$ cat src/rtl/pr_controller.sv
// Partial-reconfiguration scheduler: tracks misses per operator, picks and drains a victim
// region, then runs the PR handshake to load the missing operator there.
module pr_controller #(
  parameter int unsigned OPERATOR_ID_WIDTH = 2,
  parameter int unsigned N_REGIONS         = 4,
  parameter int unsigned QDEPTH            = 4,
  parameter int unsigned MISS_THRESHOLD    = 3,
  parameter int unsigned PR_TIMEOUT        = 1024,
  localparam int unsigned PNTR_BITS = $clog2(QDEPTH),
  localparam int unsigned SW        = OPERATOR_ID_WIDTH + PNTR_BITS,
  localparam int unsigned RW        = (N_REGIONS > 1) ? $clog2(N_REGIONS) : 1
) (
  input  logic                         aclk,
  input  logic                         aresetn,
  input  logic                         miss_valid,
  input  logic [OPERATOR_ID_WIDTH-1:0] miss_oid,
  input  logic [N_REGIONS*SW-1:0]      region_stats_in,
  output logic [N_REGIONS-1:0]         region_block,
  output logic                         pr_req,
  output logic [RW-1:0]                pr_region,
  output logic [OPERATOR_ID_WIDTH-1:0] pr_oid,
  input  logic                         pr_done,
  input  logic                         pr_error,
  output logic                         pr_fail,
  output logic                         busy
);

  localparam int unsigned OW     = OPERATOR_ID_WIDTH;
  localparam int unsigned PB     = PNTR_BITS;
  localparam int unsigned N_OIDS = 2 ** OW;
  localparam int unsigned CW     = $clog2(MISS_THRESHOLD + 1);
  localparam int unsigned TW     = (PR_TIMEOUT > 2) ? $clog2(PR_TIMEOUT) : 1;

  typedef enum logic [1:0] {ST_IDLE, ST_SELECT, ST_DRAIN, ST_RECONF} state_t;

  state_t                 state;
  logic [N_REGIONS*SW-1:0] stats_q;
  logic [CW-1:0]          miss_cnt [N_OIDS];
  logic [OW-1:0]          target;
  logic                   zero_seen;
  logic [TW-1:0]          tcnt;

  logic                   trig;
  logic [OW-1:0]          trig_oid;
  logic                   resident;
  logic [RW-1:0]          victim;
  logic [PB-1:0]          min_load;
  logic [PB-1:0]          victim_load;
  logic                   timeout;
  logic                   resp_end;
  logic                   clr_en;

  // Lowest operator ID whose miss counter has saturated
  always_comb begin
    trig     = 1'b0;
    trig_oid = '0;
    for (int i = N_OIDS - 1; i >= 0; i--) begin
      if (miss_cnt[i] == CW'(MISS_THRESHOLD)) begin
        trig     = 1'b1;
        trig_oid = OW'(i);
      end
    end
  end

  // Residency check, least-loaded region (strict < keeps the lowest index on ties), victim load
  always_comb begin
    resident    = 1'b0;
    victim      = '0;
    min_load    = stats_q[0 +: PB];
    victim_load = '0;
    for (int i = 0; i < N_REGIONS; i++) begin
      if (stats_q[i*SW+PB +: OW] == target) resident = 1'b1;
      if (stats_q[i*SW +: PB] < min_load) begin
        min_load = stats_q[i*SW +: PB];
        victim   = RW'(i);
      end
      if (RW'(i) == pr_region) victim_load = stats_q[i*SW +: PB];
    end
  end

  assign timeout  = (tcnt == TW'(PR_TIMEOUT - 1));
  assign resp_end = (state == ST_RECONF) && (pr_done || pr_error || timeout);
  assign clr_en   = ((state == ST_SELECT) && resident) || resp_end;
  assign busy     = (state != ST_IDLE);

  // Saturating miss counters; a miss arriving in the clear cycle still counts
  always_ff @(posedge aclk or negedge aresetn) begin
    if (!aresetn) begin
      for (int i = 0; i < N_OIDS; i++) miss_cnt[i] <= '0;
    end else begin
      for (int i = 0; i < N_OIDS; i++) begin
        if (clr_en && (target == OW'(i))) begin
          miss_cnt[i] <= (miss_valid && (miss_oid == OW'(i))) ? CW'(1) : '0;
        end else if (miss_valid && (miss_oid == OW'(i)) &&
                     (miss_cnt[i] < CW'(MISS_THRESHOLD))) begin
          miss_cnt[i] <= miss_cnt[i] + CW'(1);
        end
      end
    end
  end

  always_ff @(posedge aclk or negedge aresetn) begin
    if (!aresetn) begin
      state        <= ST_IDLE;
      stats_q      <= '0;
      target       <= '0;
      zero_seen    <= 1'b0;
      tcnt         <= '0;
      region_block <= '0;
      pr_req       <= 1'b0;
      pr_region    <= '0;
      pr_oid       <= '0;
      pr_fail      <= 1'b0;
    end else begin
      stats_q <= region_stats_in;
      pr_fail <= 1'b0;
      case (state)
        ST_IDLE: begin
          if (trig) begin
            target <= trig_oid;
            state  <= ST_SELECT;
          end
        end
        ST_SELECT: begin
          if (resident) begin
            state <= ST_IDLE;
          end else begin
            pr_region    <= victim;
            pr_oid       <= target;
            region_block <= N_REGIONS'(1) << victim;
            zero_seen    <= 1'b0;
            state        <= ST_DRAIN;
          end
        end
        // Two consecutive empty samples absorb a dispatch already in flight
        ST_DRAIN: begin
          if (victim_load == '0) begin
            if (zero_seen) begin
              pr_req <= 1'b1;
              tcnt   <= '0;
              state  <= ST_RECONF;
            end else begin
              zero_seen <= 1'b1;
            end
          end else begin
            zero_seen <= 1'b0;
          end
        end
        ST_RECONF: begin
          if (resp_end) begin
            pr_fail      <= !pr_done;
            pr_req       <= 1'b0;
            region_block <= '0;
            state        <= ST_IDLE;
          end else begin
            tcnt <= tcnt + TW'(1);
          end
        end
        default: state <= ST_IDLE;
      endcase
    end
  end

endmodule

$ cat config.mk
export PLATFORM = ihp-sg13g2
export DESIGN_NAME = pr_controller
export DESIGN_NICKNAME = d
export VERILOG_FILES = /design/src/rtl/pr_controller.sv
export SDC_FILE = /design/constraint.sdc
export NUM_CORES = 1
export LEC_CHECK = 0
export ABC_AREA = 1
export BUFFER_PORTS_ARGS = -buffer_cell sg13g2_buf_4
export CORE_MARGIN = 20
export CORE_UTILIZATION = 59
export DETAILED_ROUTE_END_ITERATION = 16
export GPL_ROUTABILITY_DRIVEN = 0
export PLACE_DENSITY_LB_ADDON = 0.08
export SYNTH_ARGS = -nofsm -noshare
export SYNTH_HDL_FRONTEND = slang
export SYNTH_SLANG_ARGS = --single-unit
$ cat constraint.sdc
create_clock -name aclk -period 3 [get_ports aclk]
set_input_delay 0.3 -clock aclk [delete_from_list [all_inputs] [get_ports aclk]]
set_output_delay 0.3 -clock aclk [all_outputs]
set_load 0.005 [all_outputs]
$ cat ihp-sg13g2_excerpts/config.mk
# From ihp-sg13g2/config.mk (excerpt)
# The design's config.mk overrides what is set with ?=.
export DONT_USE_CELLS += \
sg13g2_lgcp_1 \
sg13g2_sighold \
sg13g2_slgcp_1 \
sg13g2_dfrbp_2
export IO_PLACER_V ?= Metal2
export IO_PLACER_H ?= Metal3
export CORE_MARGIN ?= 17.5
export PLACE_DENSITY ?= 0.65
export MIN_ROUTING_LAYER    ?= Metal2
export MAX_ROUTING_LAYER    ?= Metal5
$ cat ihp-sg13g2_excerpts/tech.lef
# From ihp-sg13g2/lef/sg13g2_tech.lef (excerpt)
LAYER Metal1
  TYPE ROUTING ;
  DIRECTION HORIZONTAL ;
  PITCH 0.42 ;
  WIDTH 0.16 ;
END Metal1
LAYER Metal2
  TYPE ROUTING ;
  DIRECTION VERTICAL ;
  PITCH 0.48 ;
  WIDTH 0.20 ;
END Metal2
LAYER Metal3
  TYPE ROUTING ;
  DIRECTION HORIZONTAL ;
  PITCH 0.42 ;
  WIDTH 0.20 ;
END Metal3
LAYER Metal4
  TYPE ROUTING ;
  DIRECTION VERTICAL ;
  PITCH 0.48 ;
  WIDTH 0.20 ;
END Metal4
LAYER Metal5
  TYPE ROUTING ;
  DIRECTION HORIZONTAL ;
  PITCH 0.42 ;
  WIDTH 0.20 ;
END Metal5
# From ihp-sg13g2/lef/sg13g2_stdcell.lef (excerpt)
SITE CoreSite
  CLASS CORE ;
  SIZE 0.48 BY 3.78 ;
END CoreSite
$ cat ihp-sg13g2_excerpts/setRC.tcl
# From ihp-sg13g2/setRC.tcl (excerpt)
# Resistance in kohm and capacitance in pF, per um of wire. Final timing uses extracted values instead.
set_layer_rc -layer Metal2 -resistance 2.53519E-03 -capacitance 1.69121E-04
set_layer_rc -layer Metal3 -resistance 1.54329E-03 -capacitance 1.82832E-04
set_layer_rc -layer Metal4 -resistance 6.31424E-04 -capacitance 1.66454E-04
set_layer_rc -layer Metal5 -resistance 6.84051E-04 -capacitance 8.57431E-05
set_wire_rc -signal -resistance 2.07259E-03 -capacitance 1.73072E-04
set_wire_rc -clock -resistance 2.48603E-03 -capacitance 1.44812E-04
$ cat ihp-sg13g2_excerpts/cells.lib
/* Excerpt of the cell library that the flow read, with its values unchanged. Cells: for some kinds
   of gate, the type with the most instances after synthesis (run 1). It also covers part of the
   worst setup path after synthesis (run 1). Delay tables are given for some arcs of that path, cut
   to the rows and columns near its slews and loads. Of an arc's conditions, only those that set its
   delay on the path are kept. Further tables are examples, with their first few index points only.
   Everything else is left out. */
/* ihp-sg13g2/lib/sg13g2_stdcell_typ_1p20V_25C.lib */
library (sg13g2_stdcell_typ_1p20V_25C) {
  delay_model : table_lookup;
  capacitive_load_unit (1,pf);
  leakage_power_unit : "1pW";
  time_unit : "1ns";
  voltage_unit : "1V";
  nom_temperature : 25;
  nom_voltage : 1.2;
  operating_conditions (sg13g2_stdcell_typ_1p20V_25C) {
    process : 1;
    temperature : 25;
    voltage : 1.2;
  }
  lu_table_template (TIMING_DELAY_7x7ds1) {
    variable_1 : input_net_transition;
    variable_2 : total_output_net_capacitance;
  }
  power_lut_template (passive_POWER_7x1ds1) {
    variable_1 : input_transition_time;
  }
  cell (sg13g2_a21oi_1) {
    area : 9.072;
    cell_leakage_power : 114.477;
    pin (Y) {
      direction : "output";
      function : "!((A1*A2)+B1)";
      max_capacitance : 0.3;
    }
    pin (A1) {
      direction : "input";
      capacitance : 0.00301392;
    }
    pin (A2) {
      direction : "input";
      capacitance : 0.00304949;
    }
    pin (B1) {
      direction : "input";
      capacitance : 0.00287829;
    }
  }
  cell (sg13g2_buf_8) {
    area : 23.5872;
    pin (X) {
      direction : "output";
      function : "A";
      max_capacitance : 2.4;
      timing () {
        related_pin : "A";
        timing_sense : positive_unate;
        timing_type : combinational;
        cell_rise (TIMING_DELAY_7x7ds1) {
          index_1 ("0.0186, 0.0966, 0.174");
          index_2 ("0.001, 0.1872, 0.312");
          values ( \
            "0.0558704, 0.128711, 0.172578", \
            "0.0936785, 0.167695, 0.211413", \
            "0.118276, 0.194256, 0.23788" \
          );
        }
      }
    }
    pin (A) {
      direction : "input";
      capacitance : 0.00856578;
    }
  }
  cell (sg13g2_dfrbpq_1) {
    area : 48.9888;
    cell_leakage_power : 510.516;
    pin (Q) {
      direction : "output";
      function : "IQ";
      max_capacitance : 0.3;
      timing () {
        related_pin : "CLK";
        timing_sense : non_unate;
        timing_type : rising_edge;
        cell_rise (TIMING_DELAY_7x7ds1) {
          index_1 ("0.0186, 0.0966, 0.174");
          index_2 ("0.001, 0.0234");
          values ( \
            "0.156312, 0.221556", \
            "0.193883, 0.259702", \
            "0.219552, 0.28525" \
          );
        }
      }
    }
    pin (CLK) {
      direction : "input";
      capacitance : 0.00276968;
      internal_power () {
        rise_power (passive_POWER_7x1ds1) {
          index_1 ("0.0186, 0.0966, 0.174");
          values ( \
            "0.0110468, 0.0106605, 0.0106869" \
          );
        }
      }
    }
    pin (D) {
      direction : "input";
      capacitance : 0.00141962;
    }
    pin (RESET_B) {
      direction : "input";
      capacitance : 0.00508666;
    }
    ff (IQ,IQN) {
      clear : "RESET_B'";
      clocked_on : "CLK";
      next_state : "D";
    }
  }
  cell (sg13g2_inv_1) {
    area : 5.4432;
    cell_leakage_power : 63.0032;
    pin (Y) {
      direction : "output";
      function : "!(A)";
      max_capacitance : 0.3;
    }
    pin (A) {
      direction : "input";
      capacitance : 0.00286745;
    }
  }
  cell (sg13g2_inv_4) {
    area : 10.8864;
    pin (Y) {
      direction : "output";
      function : "!(A)";
      max_capacitance : 1.2;
      timing () {
        related_pin : "A";
        timing_sense : negative_unate;
        timing_type : combinational;
        cell_fall (TIMING_DELAY_7x7ds1) {
          index_1 ("0.0186, 0.0966, 0.174");
          index_2 ("0.001, 0.0936, 0.156");
          values ( \
            "0.0162646, 0.0721143, 0.106943", \
            "0.0319803, 0.117677, 0.155566", \
            "0.0399339, 0.151627, 0.196367" \
          );
        }
      }
    }
    pin (A) {
      direction : "input";
      capacitance : 0.0112211;
    }
  }
  cell (sg13g2_nand2_1) {
    area : 7.2576;
    cell_leakage_power : 81.2456;
    pin (Y) {
      direction : "output";
      function : "!(A*B)";
      max_capacitance : 0.3;
      timing () {
        related_pin : "A";
        timing_sense : negative_unate;
        timing_type : combinational;
        cell_rise (TIMING_DELAY_7x7ds1) {
          index_1 ("0.0186, 0.0966");
          index_2 ("0.001, 0.0234");
          values ( \
            "0.022718, 0.0868603", \
            "0.0437056, 0.129513" \
          );
        }
      }
    }
    pin (A) {
      direction : "input";
      capacitance : 0.00288593;
    }
    pin (B) {
      direction : "input";
      capacitance : 0.00297812;
    }
  }
  cell (sg13g2_nor2_1) {
    area : 7.2576;
    cell_leakage_power : 82.9235;
    pin (Y) {
      direction : "output";
      function : "!(A+B)";
      max_capacitance : 0.3;
      timing () {
        related_pin : "A";
        timing_sense : negative_unate;
        timing_type : combinational;
        cell_rise (TIMING_DELAY_7x7ds1) {
          index_1 ("0.0186, 0.0966, 0.174");
          index_2 ("0.001, 0.0234");
          values ( \
            "0.0419479, 0.172917", \
            "0.0656106, 0.20404", \
            "0.078468, 0.231196" \
          );
        }
      }
    }
    pin (A) {
      direction : "input";
      capacitance : 0.00304068;
    }
    pin (B) {
      direction : "input";
      capacitance : 0.00291906;
    }
  }
  cell (sg13g2_xor2_1) {
    area : 14.5152;
    pin (X) {
      direction : "output";
      function : "(A^B)";
      max_capacitance : 0.3;
      timing () {
        related_pin : "A";
        timing_sense : positive_unate;
        timing_type : combinational;
        when : "!B";
        cell_rise (TIMING_DELAY_7x7ds1) {
          index_1 ("0.0186, 0.0966");
          index_2 ("0.001, 0.0234");
          values ( \
            "0.0718354, 0.20564", \
            "0.108702, 0.241829" \
          );
        }
      }
    }
    pin (A) {
      direction : "input";
      capacitance : 0.00574527;
    }
    pin (B) {
      direction : "input";
      capacitance : 0.00513561;
    }
  }
}
; Use of the excerpt's cells after synthesis (run 1)
[synth_cells_by_type]
columns = cell_type, n, total_area_um2
row1 = dfrbpq_1, 49, 2400.5
row2 = nor2_1, 42, 304.8
row3 = inv_1, 36, 196.0
row4 = nand2_1, 32, 232.2
row5 = a21oi_1, 21, 190.5
row6 = xor2_1, 9, 130.6
row7 = buf_8, 2, 47.2
row8 = inv_4, 1, 10.9
row9 = other types (13), 72, 700.3
row10 = total, 264, 4213.0

; Slew, load and delay along the worst setup path after synthesis (run 1)
; OpenSTA, ideal clock, no wires.
[synth_path_start]
path_kind = register -> register
launch_clock_arrival_ns = 0.0000
[synth_arcs]
columns = cell_type, pins, edges, input_transition_ns, fanout, output_load_pF, cell_delay_ns, out_arrival_ns
row1 = dfrbpq_1, CLK -> Q, rise -> rise, 0.0000, 1, 0.0087, 0.1698, 0.1698
row2 = buf_8, A -> X, rise -> rise, 0.0467, 8, 0.0353, 0.0830, 0.2528
row3 = xor2_1, A -> X, rise -> rise, 0.0321, 1, 0.0030, 0.0902, 0.3430
row4 = nor2_1, A -> Y, rise -> fall, 0.0541, 1, 0.0031, 0.0427, 0.3857
row5 = nor2_1, A -> Y, fall -> rise, 0.0276, 1, 0.0031, 0.0570, 0.4427
row6 = nand2_1, B -> Y, rise -> fall, 0.0458, 2, 0.0083, 0.0754, 0.5181
row7 = nor2_2, B -> Y, fall -> rise, 0.0625, 9, 0.0358, 0.1551, 0.6732
row8 = inv_4, A -> Y, rise -> fall, 0.1652, 4, 0.0119, 0.0519, 0.7251
row9 = nand2_1, A -> Y, fall -> rise, 0.0377, 5, 0.0162, 0.0751, 0.8002
row10 = inv_1, A -> Y, rise -> fall, 0.0831, 2, 0.0056, 0.0514, 0.8516
row11 = a21o_1, A2 -> X, fall -> fall, 0.0357, 1, 0.0014, 0.1086, 0.9602
[synth_capture]
arrival_ns = 0.9602
t_required_ns = 2.8811
slack_ns = 1.9209

==> results of run 1 <==
## flip-flops by register name, summed over array words and instances, names as in the netlist
signal,count
state,2
pr_oid,2
stats_q,16
pr_req,1
region_block,4
pr_region,2
pr_fail,1
target,2
miss_cnt,8
zero_seen,1
tcnt,10
## layout make-up
type | instances | share of cell area
multi-input cells | 176 | 0.320
clock buffers | 9 | 0.0269
clock inverters | 7 | 0.00783
inverters | 37 | 0.0425
flip-flops and latches | 49 | 0.493
repair buffers | 40 | 0.109
## power breakdown
part	switching [mW]	internal, mW	total [mW]
combinational	0.263	0.218	0.481
sequential	0.0952	1.12	1.21
clock	0.139	0.117	0.257
total	0.497	1.45	1.95
## routing by layer
metal | up-vias | track usage
Metal5 | - | 0
Metal4 | 0 | 0
Metal3 | 19 | 0.0904
Metal2 | 712 | 0.150
Metal1 | 989 | -
## path summary, 6_finish.rpt
check,from,endpoint,slack (ns)
max,state[0],tcnt[2],1.76
min,region_stats_in[5],stats_q[5],0.15
max reg2reg,state[0],tcnt[2],1.76
min reg2reg,region_block[0],region_block[0],0.30
max in group asynchronous,aresetn,stats_q[1],1.98
min in group asynchronous,aresetn,miss_cnt[7],0.28
## synth_stat cells (all sizes together)
master / count / area (sq um)
dfrbpq: 49 / 2400
nor2: 46 / 348
nand2: 40 / 319
inv: 37 / 207
a21oi: 21 / 191
nand3: 15 / 136
nor3: 14 / 127
o21ai: 12 / 109
xor2: 9 / 131
nand2b: 6 / 59.9
nor2b: 4 / 36.3
nand4: 3 / 32.7
a22oi: 2 / 21.7
buf: 2 / 47.2
nand3b: 2 / 25.4
a21o: 1 / 12.7
and2: 1 / 9.07
## worst register-to-register path, stage delays in order, from the launching register on
cell and delay (ns):
sg13g2_dfrbpq_1 0.22, sg13g2_nand2_1 0.09, sg13g2_inv_1 0.13, sg13g2_nand3_1 0.21, sg13g2_nand2_2 0.09, sg13g2_nand2_2 0.12, sg13g2_nor2_2 0.10, sg13g2_nand2_2 0.07
sg13g2_a21oi_1 0.07
## placed cells by master, fill, tap and decap left out
cell             instances
sg13g2_dfrbpq_1         49
sg13g2_inv_1            43
sg13g2_nor2_1           42
sg13g2_buf_4            42
sg13g2_nand2_1          32
sg13g2_a21oi_1          21
sg13g2_nand3_1          15
sg13g2_nor3_1           14
sg13g2_o21ai_1          12
sg13g2_xor2_1            9
sg13g2_nand2_2           8
sg13g2_buf_1             7
sg13g2_nand2b_1          5
sg13g2_nor2_2            4
sg13g2_nor2b_1           4
sg13g2_nand4_1           3
sg13g2_a22oi_1           2
sg13g2_nand3b_1          2
sg13g2_inv_4             1
sg13g2_nand2b_2          1
sg13g2_and2_1            1
sg13g2_a21o_1            1
## kinds of logic (layout without fill, tap and decap cells)
group	count (synthesis)	count (layout)	share of synthesized area
compound gates	36	36	0.0792
buf+inv	39	93	0.0603
flops	49	49	0.570
simple gates	131	131	0.260
xor+xnor	9	9	0.0310
## through the flow
stage / area [sq um] / std cells
after detailed placement: 4700 / 302
after global routing: 4860 / 318
final: 4860 / 318
after floorplan: 4210 / 264
after global placement: 4700 / 302
after CTS: 4860 / 318
==> reports/results.tsv, run 1 <==
metric	value	unit
outcome	finished clean	
unrepaired_setup_endpoints_after_global_routing	no	
drt-wirelength-per-cell	18.8	microns
cts.root.buffer_cell	sg13g2_buf_4	
tapCellCount	0	
drtPass1Iterations	4	
die_area	15500	sq um
whs_path_cells	1	
maxCapViolCount	0	
worst_skew_pair.late_latency	0.23	ns
start_util	0.632	
fp-row-count	21	
antenna_cells	0	
final.period_utilization	0.414	
endpoint_kind	flip-flop	
dpl_worst_slack	1.74	ns
num_io_pins	34	
synthToLayoutAreaGrowth	15.5	%
vias	1720	
fin_ws	1.76	ns
skew	0.00457	ns
design.core.area	6670	sq um
cts.hold.buffers_added	0	
worst_r2r_path_depth	8	
cpMaxStageDelayCell	sg13g2_dfrbpq_1	
layout_cell_share_with_drive_strength_beyond_1	0.176	
fin_worst_hold_slack	0.154	ns
static-leakage-power	141	nW
setup_total_negative_slack	0	ns
drt-vias-per-instance	5.41	
dp.final_hpwl	4.83	mm
number_of_nets_in_the_finished_design	336	
final-seq-area	2400	sq um
clkSlewWorstSetupHoldPaths	0.05	ns
final.min_clock_period	1.24	ns
synth.lib_cells_used.distinct	21	
critical_path.n_buffers_inverters	1	
synth_fp_nets	287	
timing.setup.critical_path_class	flip-flop to flip-flop	
grt_pass1_wl	10.2	mm
cts_tree	built	
dieHeight	125	microns
topRoutingLayerUsed	Metal4	
multi_input_area	1560	sq um
syn_avg_cell_area	16.0	sq um
timing_hold_violations_final	0	
path_max_fanout	7	
route.metal4.wl	68	microns
design_power_total	1.95	mW
setup_violations	0	
grt_use_total	0.0582	
finish.utilization	0.730	
power_dens_cells	401	nW/um^2
route.detailed.drc	0	
quantity_of_gates_resized_following_cts	0	
route.metal3.wl	2.57	mm
ys_ff_latch	49	
die-width	125	microns
synth-warning-count	1	
timing.hold.worst.class	primary input to flip-flop	
required	3.10	ns
ys_seq_area_frac	0.570	
ant_nets	0	
drt_wl_total	5.99	mm
slew_limit_fails	0	
first_global_vias	1824	
globalRoute.totalOverflow	0	
buffer_ports.inserted	33	
number_of_cells_produced_by_synthesis	264	
critical_path.startpoint_type	flip-flop	
num-fill-cells	310	
maximum_number_of_pins_on_one_net_before_global_route_repair	9	
max_slew.worst_pin.slew	0.232	ns
worst_path_arrival	1.35	ns
timing.critical_path.slowest_cell_delay	0.22	ns
numCtsBuffers	9	
cts_post_setup_buffers_inserted	0	
detail_route.wirelength.metal2	3.35	mm
pins_over_their_fanout_limit	0	
tritoncts_num_sinks	49	
cpLargestDelayFamily	simple AND/OR/NAND/NOR gates	
clock.fmax	804	MHz
number_of_drc_violations_after_detailed_routing_iteration_0	75	
cp_num_cells	8	
cell_chain_of_the_critical_path	nand2_1 -> inv_1 -> nand3_1 -> nand2_2 -> nand2_2 -> nor2_2 -> nand2_2 -> a21oi_1	
syn-cell-area	4210	sq um
clk_path_buf_depth	2	
crit_path_frequent_cell	sg13g2_nand2_2	
h-tree-depth	3	
max_slew_margin	0.908	
number_of_antenna_violations_at_the_first_check_in_global_routing	0	
vdd.ir_drop.worst	4540	uV
No activity file was read; power rests on OpenSTA's default activity.
==> inputs of run 2 (changes only) <==
Settings changed: ABC_AREA 1 to 0, CORE_UTILIZATION 59 to 56.
Clock period 3 ns to 1.3 ns, I/O delays scaled along.
==> run 2 against run 1 <==
The run now ends with setup timing unresolved; clock skew rose by 0.0018 ns; largest power group unchanged; fmax fell by 9.1%; sequential share of layout area fell by 5.3 points; total power rose by 140%; final cell count rose by 7.5%; critical endpoint unchanged; utilization rose by 3.5 points; worst setup slack got worse by 1.8 ns; non-clock buffer count rose by 56; clock power rose by 130%.
==> reports/results.tsv, run 2 <==
metric	value	unit	change
synth_fp_nets	258		-10%
yosys_most_used_dff	sg13g2_dfrbpq_1		
number_of_cells_produced_by_synthesis	235		-11%
final.min_clock_period	1.37	ns	+0.124 ns
worstReg2RegStart	tcnt[7]		
setup_total_negative_slack	-0.682	ns	-0.682 ns
endpoint_kind	flip-flop		
number_of_nets_in_the_finished_design	360		+7.1%
max_flop_register	stats_q		
setup_violations	17		+17
worst_path_arrival	1.48	ns	+0.13 ns
worst_r2r_path_depth	8		unchanged
die_area	15900	sq um	+2.9%
max_slew.worst_pin.slew	0.219	ns	-0.0131 ns
path_max_fanout	4		-3
largest_reg_flops	16		unchanged
failed_checks	setup timing		
grt_use_total	0.0691		+0.0109
yosysTopAreaCell	sg13g2_dfrbpq_1		
dieHeight	126	microns	+1.4%
whs_path_cells	2		+1
antenna_cells	0		unchanged
num-fill-cells	308		-0.65%
globalRoute.totalOverflow	0		unchanged
multi_input_area	1670	sq um	+6.9%
outcome	finished with violations		
pins_over_their_fanout_limit	0		unchanged
number_of_antenna_violations_at_the_first_check_in_global_routing	0		unchanged
fp-row-count	22		+4.8%
start_util	0.584		-0.0483
worst_skew_pair.late_latency	0.23	ns	about the same
design.core.area	7150	sq um	+7.2%
synth.lib_cells_used.distinct	27		+29%
worst_hold_path.endpoint	pr_fail		
grt_pass1_wl	12.4	mm	+22%
ys_ff_latch	49		unchanged
synth-warning-count	1		unchanged
die-width	126	microns	+1.4%
num_io_pins	34		unchanged
cts_tree	built		
layout_common_cells	46 x sg13g2_dfrbpq_1, 43 x sg13g2_buf_4, 39 x sg13g2_buf_1		
skew	0.00642	ns	+0.00185 ns
drt_wl_total	7.62	mm	+27%
syn_avg_cell_area	17.7	sq um	+11%
tapCellCount	0		unchanged
crit_path_frequent_cell	sg13g2_buf_1		
timing.critical_path.slowest_cell_delay	0.22	ns	about the same
synthToLayoutAreaGrowth	31.1	%	
vias	1949		+13%
h-tree-depth	3		unchanged
yosysTopAreaCellShare	0.576		+0.00597
ys_seq_area_frac	0.576		+0.00597
numCtsBuffers	9		unchanged
first_global_vias	2049		+12%
buffer_ports.inserted	33		unchanged
min-delay-start	pr_done		
unrepaired_setup_endpoints_after_global_routing	yes		
final.period_utilization	1.05		+0.638
r2r_slack	-0.07	ns	-1.82 ns
static-leakage-power	142	nW	+0.90%
slew_limit_fails	0		unchanged
fin_worst_hold_slack	0.0263	ns	-0.128 ns
vdd.ir_drop.worst	12400	uV	+170%
maxCapViolCount	0		unchanged
synth_area_leaders	sg13g2_dfrbpq_1 58%, sg13g2_o21ai_1 6.3%, sg13g2_a21oi_1 3.9%, sg13g2_mux2_1 3.5%, sg13g2_nor2_1 3.5%		
clk_path_buf_depth	2		unchanged
route.detailed.drc	0		unchanged
timing.hold.worst.class	primary input to flip-flop		
largest_registers	stats_q (16), tcnt (10), miss_cnt (8)		
drt-wirelength-per-cell	22.3	microns	+18%
maximum_number_of_pins_on_one_net_before_global_route_repair	9		unchanged
critical_path.startpoint_type	flip-flop		
worstReg2RegEnd	tcnt[2]		
ant_nets	0		unchanged
critical_path.n_buffers_inverters	2		+1
yosysMostFrequentCell	sg13g2_dfrbpq_1		
tritoncts_num_sinks	49		unchanged
power_dens_cells	856	nW/um^2	+110%
dp.final_hpwl	5.44	mm	+13%
layout_cell_share_with_drive_strength_beyond_1	0.184		+0.00811
cpMaxStageDelayCell	sg13g2_o21ai_1		
cell_chain_of_the_critical_path	and4_1 -> nand4_1 -> o21ai_1 -> buf_1 -> buf_1 -> nor2_1 -> and2_1 -> mux2_1		
timing_hold_violations_final	0		unchanged
netlist_top_cells_count	49 x sg13g2_dfrbpq_1, 29 x sg13g2_o21ai_1, 20 x sg13g2_inv_1, 20 x sg13g2_nor2_1, 18 x sg13g2_a21oi_1		
fin_ws	-0.0675	ns	-1.82 ns
cts.root.buffer_cell	sg13g2_buf_4		
drtPass1Iterations	4		unchanged
timing.setup.critical_path_class	flip-flop to flip-flop		
most_frequent_standard_cell_in_the_layout_excluding_fill_and_tap_cells	sg13g2_dfrbpq_1		
max_slew_margin	0.913		+0.00524
clock.fmax	731	MHz	-9.1%
syn-cell-area	4170	sq um	-1.0%
required	1.41	ns	-1.69 ns
drt-vias-per-instance	5.70		+5.4%
number_of_drc_violations_after_detailed_routing_iteration_0	62		-17%
clkSlewWorstSetupHoldPaths	0.05	ns	about the same
final-seq-area	2410	sq um	+0.23%
cpLargestDelayFamily	simple AND/OR/NAND/NOR gates		
## run 2: cells by family (layout without fill, tap and decap cells)
| kind of cell | Yosys count | in the layout | share of synthesized area |
|---|---|---|---|
| AND/OR/NAND/NOR | 88 | 88 | 0.189 |
| AO/OA/AOI/OAI | 56 | 56 | 0.127 |
| flip-flops | 49 | 49 | 0.576 |
| buffers and inverters | 25 | 132 | 0.0357 |
| multiplexers | 9 | 9 | 0.0440 |
| XOR/XNOR | 8 | 8 | 0.0279 |
## run 2: how the worst max path moves through the flow
stage          slack (ns)           to  depth (start not counted)     from
4_1_cts             -0.01  miss_cnt[0]                          6  tcnt[7]
6_report            -0.07      tcnt[2]                          8  tcnt[7]
5_1_grt             -0.15  miss_cnt[4]                          6  tcnt[7]
3_3_place_gp        -0.01      tcnt[4]                          8  tcnt[6]
2_1_floorplan      -0.002  miss_cnt[6]                          6  tcnt[6]
3_5_place_dp        -0.08      tcnt[6]                          8  tcnt[0]
## run 2: metrics by stage
step	instances	utilization	total power [mW]	setup WS, ns	area (sq um)
after floorplan	235	-	3.48	-0.00165	4170
after detailed placement	297	0.680	3.98	-0.0792	4860
after global placement	297	0.680	3.94	-0.0139	4860
after global routing	342	0.765	4.91	-0.147	5460
after CTS	337	0.750	4.62	-0.0111	5360
final	342	0.765	4.68	-0.0675	5460
## run 2: final cells by class
type | instances | share of cell area
Clock inverter | 7 | 0.00697
Multi-Input combinational cell | 161 | 0.305
Inverter | 20 | 0.0199
Clock buffer | 9 | 0.0239
Sequential cell | 49 | 0.440
Timing Repair Buffer | 96 | 0.204
## run 2: timing repair
item                                   CTS  global route
endpoints found under the hold margin   16             0
gates resized for setup                  0            16
setup endpoints to repair               23            30
hold buffers                            16             0
pin swaps                                5            12
setup buffers                            8             5
## run 2: metal layers
layer | wire length (microns) | GRT usage | up-vias | part of all wire
Metal1 | - | - | 1060 | -
Metal2 | 4400 | 0.186 | 852 | 0.58
Metal3 | 3060 | 0.102 | 37 | 0.40
Metal4 | 165 | 0 | 0 | 0.022
Metal5 | 0 | 0 | - | 0
## run 2: power breakdown
group | internal [mW] | switching [mW]
logic | 0.682 | 0.580
registers | 2.58 | 0.231
clock network | 0.271 | 0.332
total | 3.54 | 1.14
==> inputs of run 3 (changes only) <==
Settings changed: MAX_ROUTING_LAYER set to Metal4.
==> run 3 against run 2 <==
The run still ends with setup timing unresolved; first-iteration DRC count is 11% higher; clock power hardly changed; combinational power hardly changed; critical path type unchanged; non-clock buffer count stayed put; final cell count stayed put; highest routed layer unchanged; count of clock-buffer cells in the layout stayed put; worst setup slack better by 0.0027 ns; clock skew hardly changed; utilization stayed put; fmax is 0.20% higher; critical path depth is 2 lower; global-route usage is 2.7 points higher.
==> reports/results.tsv, run 3 (same netlist as run 2, synthesis figures left out) <==
metric	value	unit	change
numCtsBuffers	9		unchanged
dpl_worst_slack	-0.0792	ns	unchanged
number_of_drc_violations_after_detailed_routing_iteration_0	69		+11%
final_cell_area	5460	sq um	unchanged
largest_reg_flops	16		unchanged
pins_over_their_fanout_limit	0		unchanged
clk_path_buf_depth	2		unchanged
placed_area	4860	sq um	unchanged
clock.fmax	733	MHz	+0.20%
worst_path_arrival	1.48	ns	about the same
timing.setup.critical_path_class	flip-flop to flip-flop		
drt-wirelength-per-cell	22.3	microns	+0.21%
design_power_total	4.68	mW	about the same
max_slew_margin	0.915		+0.00189
required	1.41	ns	about the same
ant_nets	0		unchanged
max_slew.worst_pin.slew	0.214	ns	-0.00473 ns
vias	1949		unchanged
path_max_fanout	3		-1
globalRoute.totalOverflow	0		unchanged
fin_worst_hold_slack	0.0258	ns	-0.000482 ns
design.core.area	7150	sq um	unchanged
drt-vias-per-instance	5.70		unchanged
timing_hold_violations_final	0		unchanged
outcome	finished with violations		
drt_wl_total	7.64	mm	+0.21%
antenna_cells	0		unchanged
static-leakage-power	142	nW	unchanged
final.min_clock_period	1.36	ns	-0.00275 ns
dp.final_hpwl	5.44	mm	unchanged
setup_total_negative_slack	-0.626	ns	+0.0560 ns
route.detailed.drc	0		unchanged
tritoncts_num_sinks	49		unchanged
drtPass1Iterations	4		unchanged
num_io_pins	34		unchanged
critical_path.startpoint_type	flip-flop		
finish.utilization	0.765		unchanged
layout_common_cells	46 x sg13g2_dfrbpq_1, 43 x sg13g2_buf_4, 39 x sg13g2_buf_1		
h-tree-depth	3		unchanged
final.period_utilization	1.05		-0.00211
failed_checks	setup timing		
synthToLayoutAreaGrowth	31.1	%	unchanged
skew	0.00641	ns	-0.00000510 ns
dieHeight	126	microns	unchanged
max_flop_register	stats_q		
unrepaired_setup_endpoints_after_global_routing	yes		
number_of_nets_in_the_finished_design	360		unchanged
endpoint_kind	flip-flop		
cts_tree	built		
most_frequent_standard_cell_in_the_layout_excluding_fill_and_tap_cells	sg13g2_dfrbpq_1		
slew_limit_fails	0		unchanged
final_cell_count_no_fill	342		unchanged
worst_skew_pair.late_latency	0.23	ns	about the same
maximum_number_of_pins_on_one_net_before_global_route_repair	9		unchanged
fin_ws	-0.0647	ns	+0.00275 ns
grt_pass1_wl	12.5	mm	+0.29%
largest_registers	stats_q (16), tcnt (10), miss_cnt (8)		
die-width	126	microns	unchanged
number_of_antenna_violations_at_the_first_check_in_global_routing	0		unchanged
grt_use_total	0.0966		+0.0274
vdd.ir_drop.worst	12400	uV	+0.24%
fp-row-count	22		unchanged
start_util	0.584		unchanged
num-fill-cells	308		unchanged
tapCellCount	0		unchanged
buffer_ports.inserted	33		unchanged
layout_cell_share_with_drive_strength_beyond_1	0.184		unchanged
clkSlewWorstSetupHoldPaths	0.05	ns	about the same
cts.root.buffer_cell	sg13g2_buf_4		
die_area	15900	sq um	unchanged
power_dens_cells	856	nW/um^2	about the same
setup_violations	17		unchanged
maxCapViolCount	0		unchanged
dp_cells	297		unchanged
first_global_vias	2056		+0.34%
timing.hold.worst.class	primary input to flip-flop		
[run 3: cell counts in the layout (fill, tap and decap cells not counted)]
Identical to the previous run, type by type.
[run 3: metal layers]
metal	vias to the layer above	wire [microns]	GRT usage
Metal5	-	0	-
Metal3	38	3050	0.101
Metal2	850	4390	0.187
Metal1	1061	-	-
Metal4	0	199	0
[run 3: what timing repair did]
action                                  in CTS  in global routing
resized for setup                            0                 16
pin swaps                                    5                 12
endpoints found under the hold margin       16                  0
endpoints found under the setup margin      23                 30
hold buffers                                16                  0
cloned                                       0                  0
setup buffers                                8                  5
[run 3: where the power goes]
group	switching, mW	internal, mW	total (mW)
Combinational	0.578	0.682	1.26
Clock	0.333	0.271	0.605
Sequential	0.229	2.58	2.81
Total	1.14	3.54	4.68
[run 3: final cells by class]
| cell class | count | area (sq um) | area share |
|---|---|---|---|
| inverters | 20 | 109 | 0.0199 |
| repair buffers | 96 | 1120 | 0.204 |
| clock buffers | 9 | 131 | 0.0239 |
| multi-input cells | 161 | 1670 | 0.305 |
| flip-flops and latches | 49 | 2410 | 0.440 |
| clock inverters | 7 | 38.1 | 0.00697 |
[run 3: final timing paths]
path | startpoint | endpoint | slack (ns) | cells past startpoint
max | tcnt[7] | miss_cnt[0] | -0.06 | 6
min in group asynchronous | aresetn | tcnt[4] | 0.11 | 1
min | pr_done | pr_fail | 0.03 | 2
max in group asynchronous | aresetn | pr_region[0] | 0.81 | 3
max reg2reg | tcnt[7] | miss_cnt[0] | -0.06 | 6
min reg2reg | tcnt[9] | tcnt[9] | 0.30 | 2
[run 3: worst max-delay path, cell delays in order, from the launching register on]
cell and delay, ns:
sg13g2_dfrbpq_1 0.20, sg13g2_and4_1 0.16, sg13g2_nand4_1 0.16, sg13g2_o21ai_1 0.22
sg13g2_nand4_1 0.18, sg13g2_o21ai_1 0.15, sg13g2_mux2_1 0.18
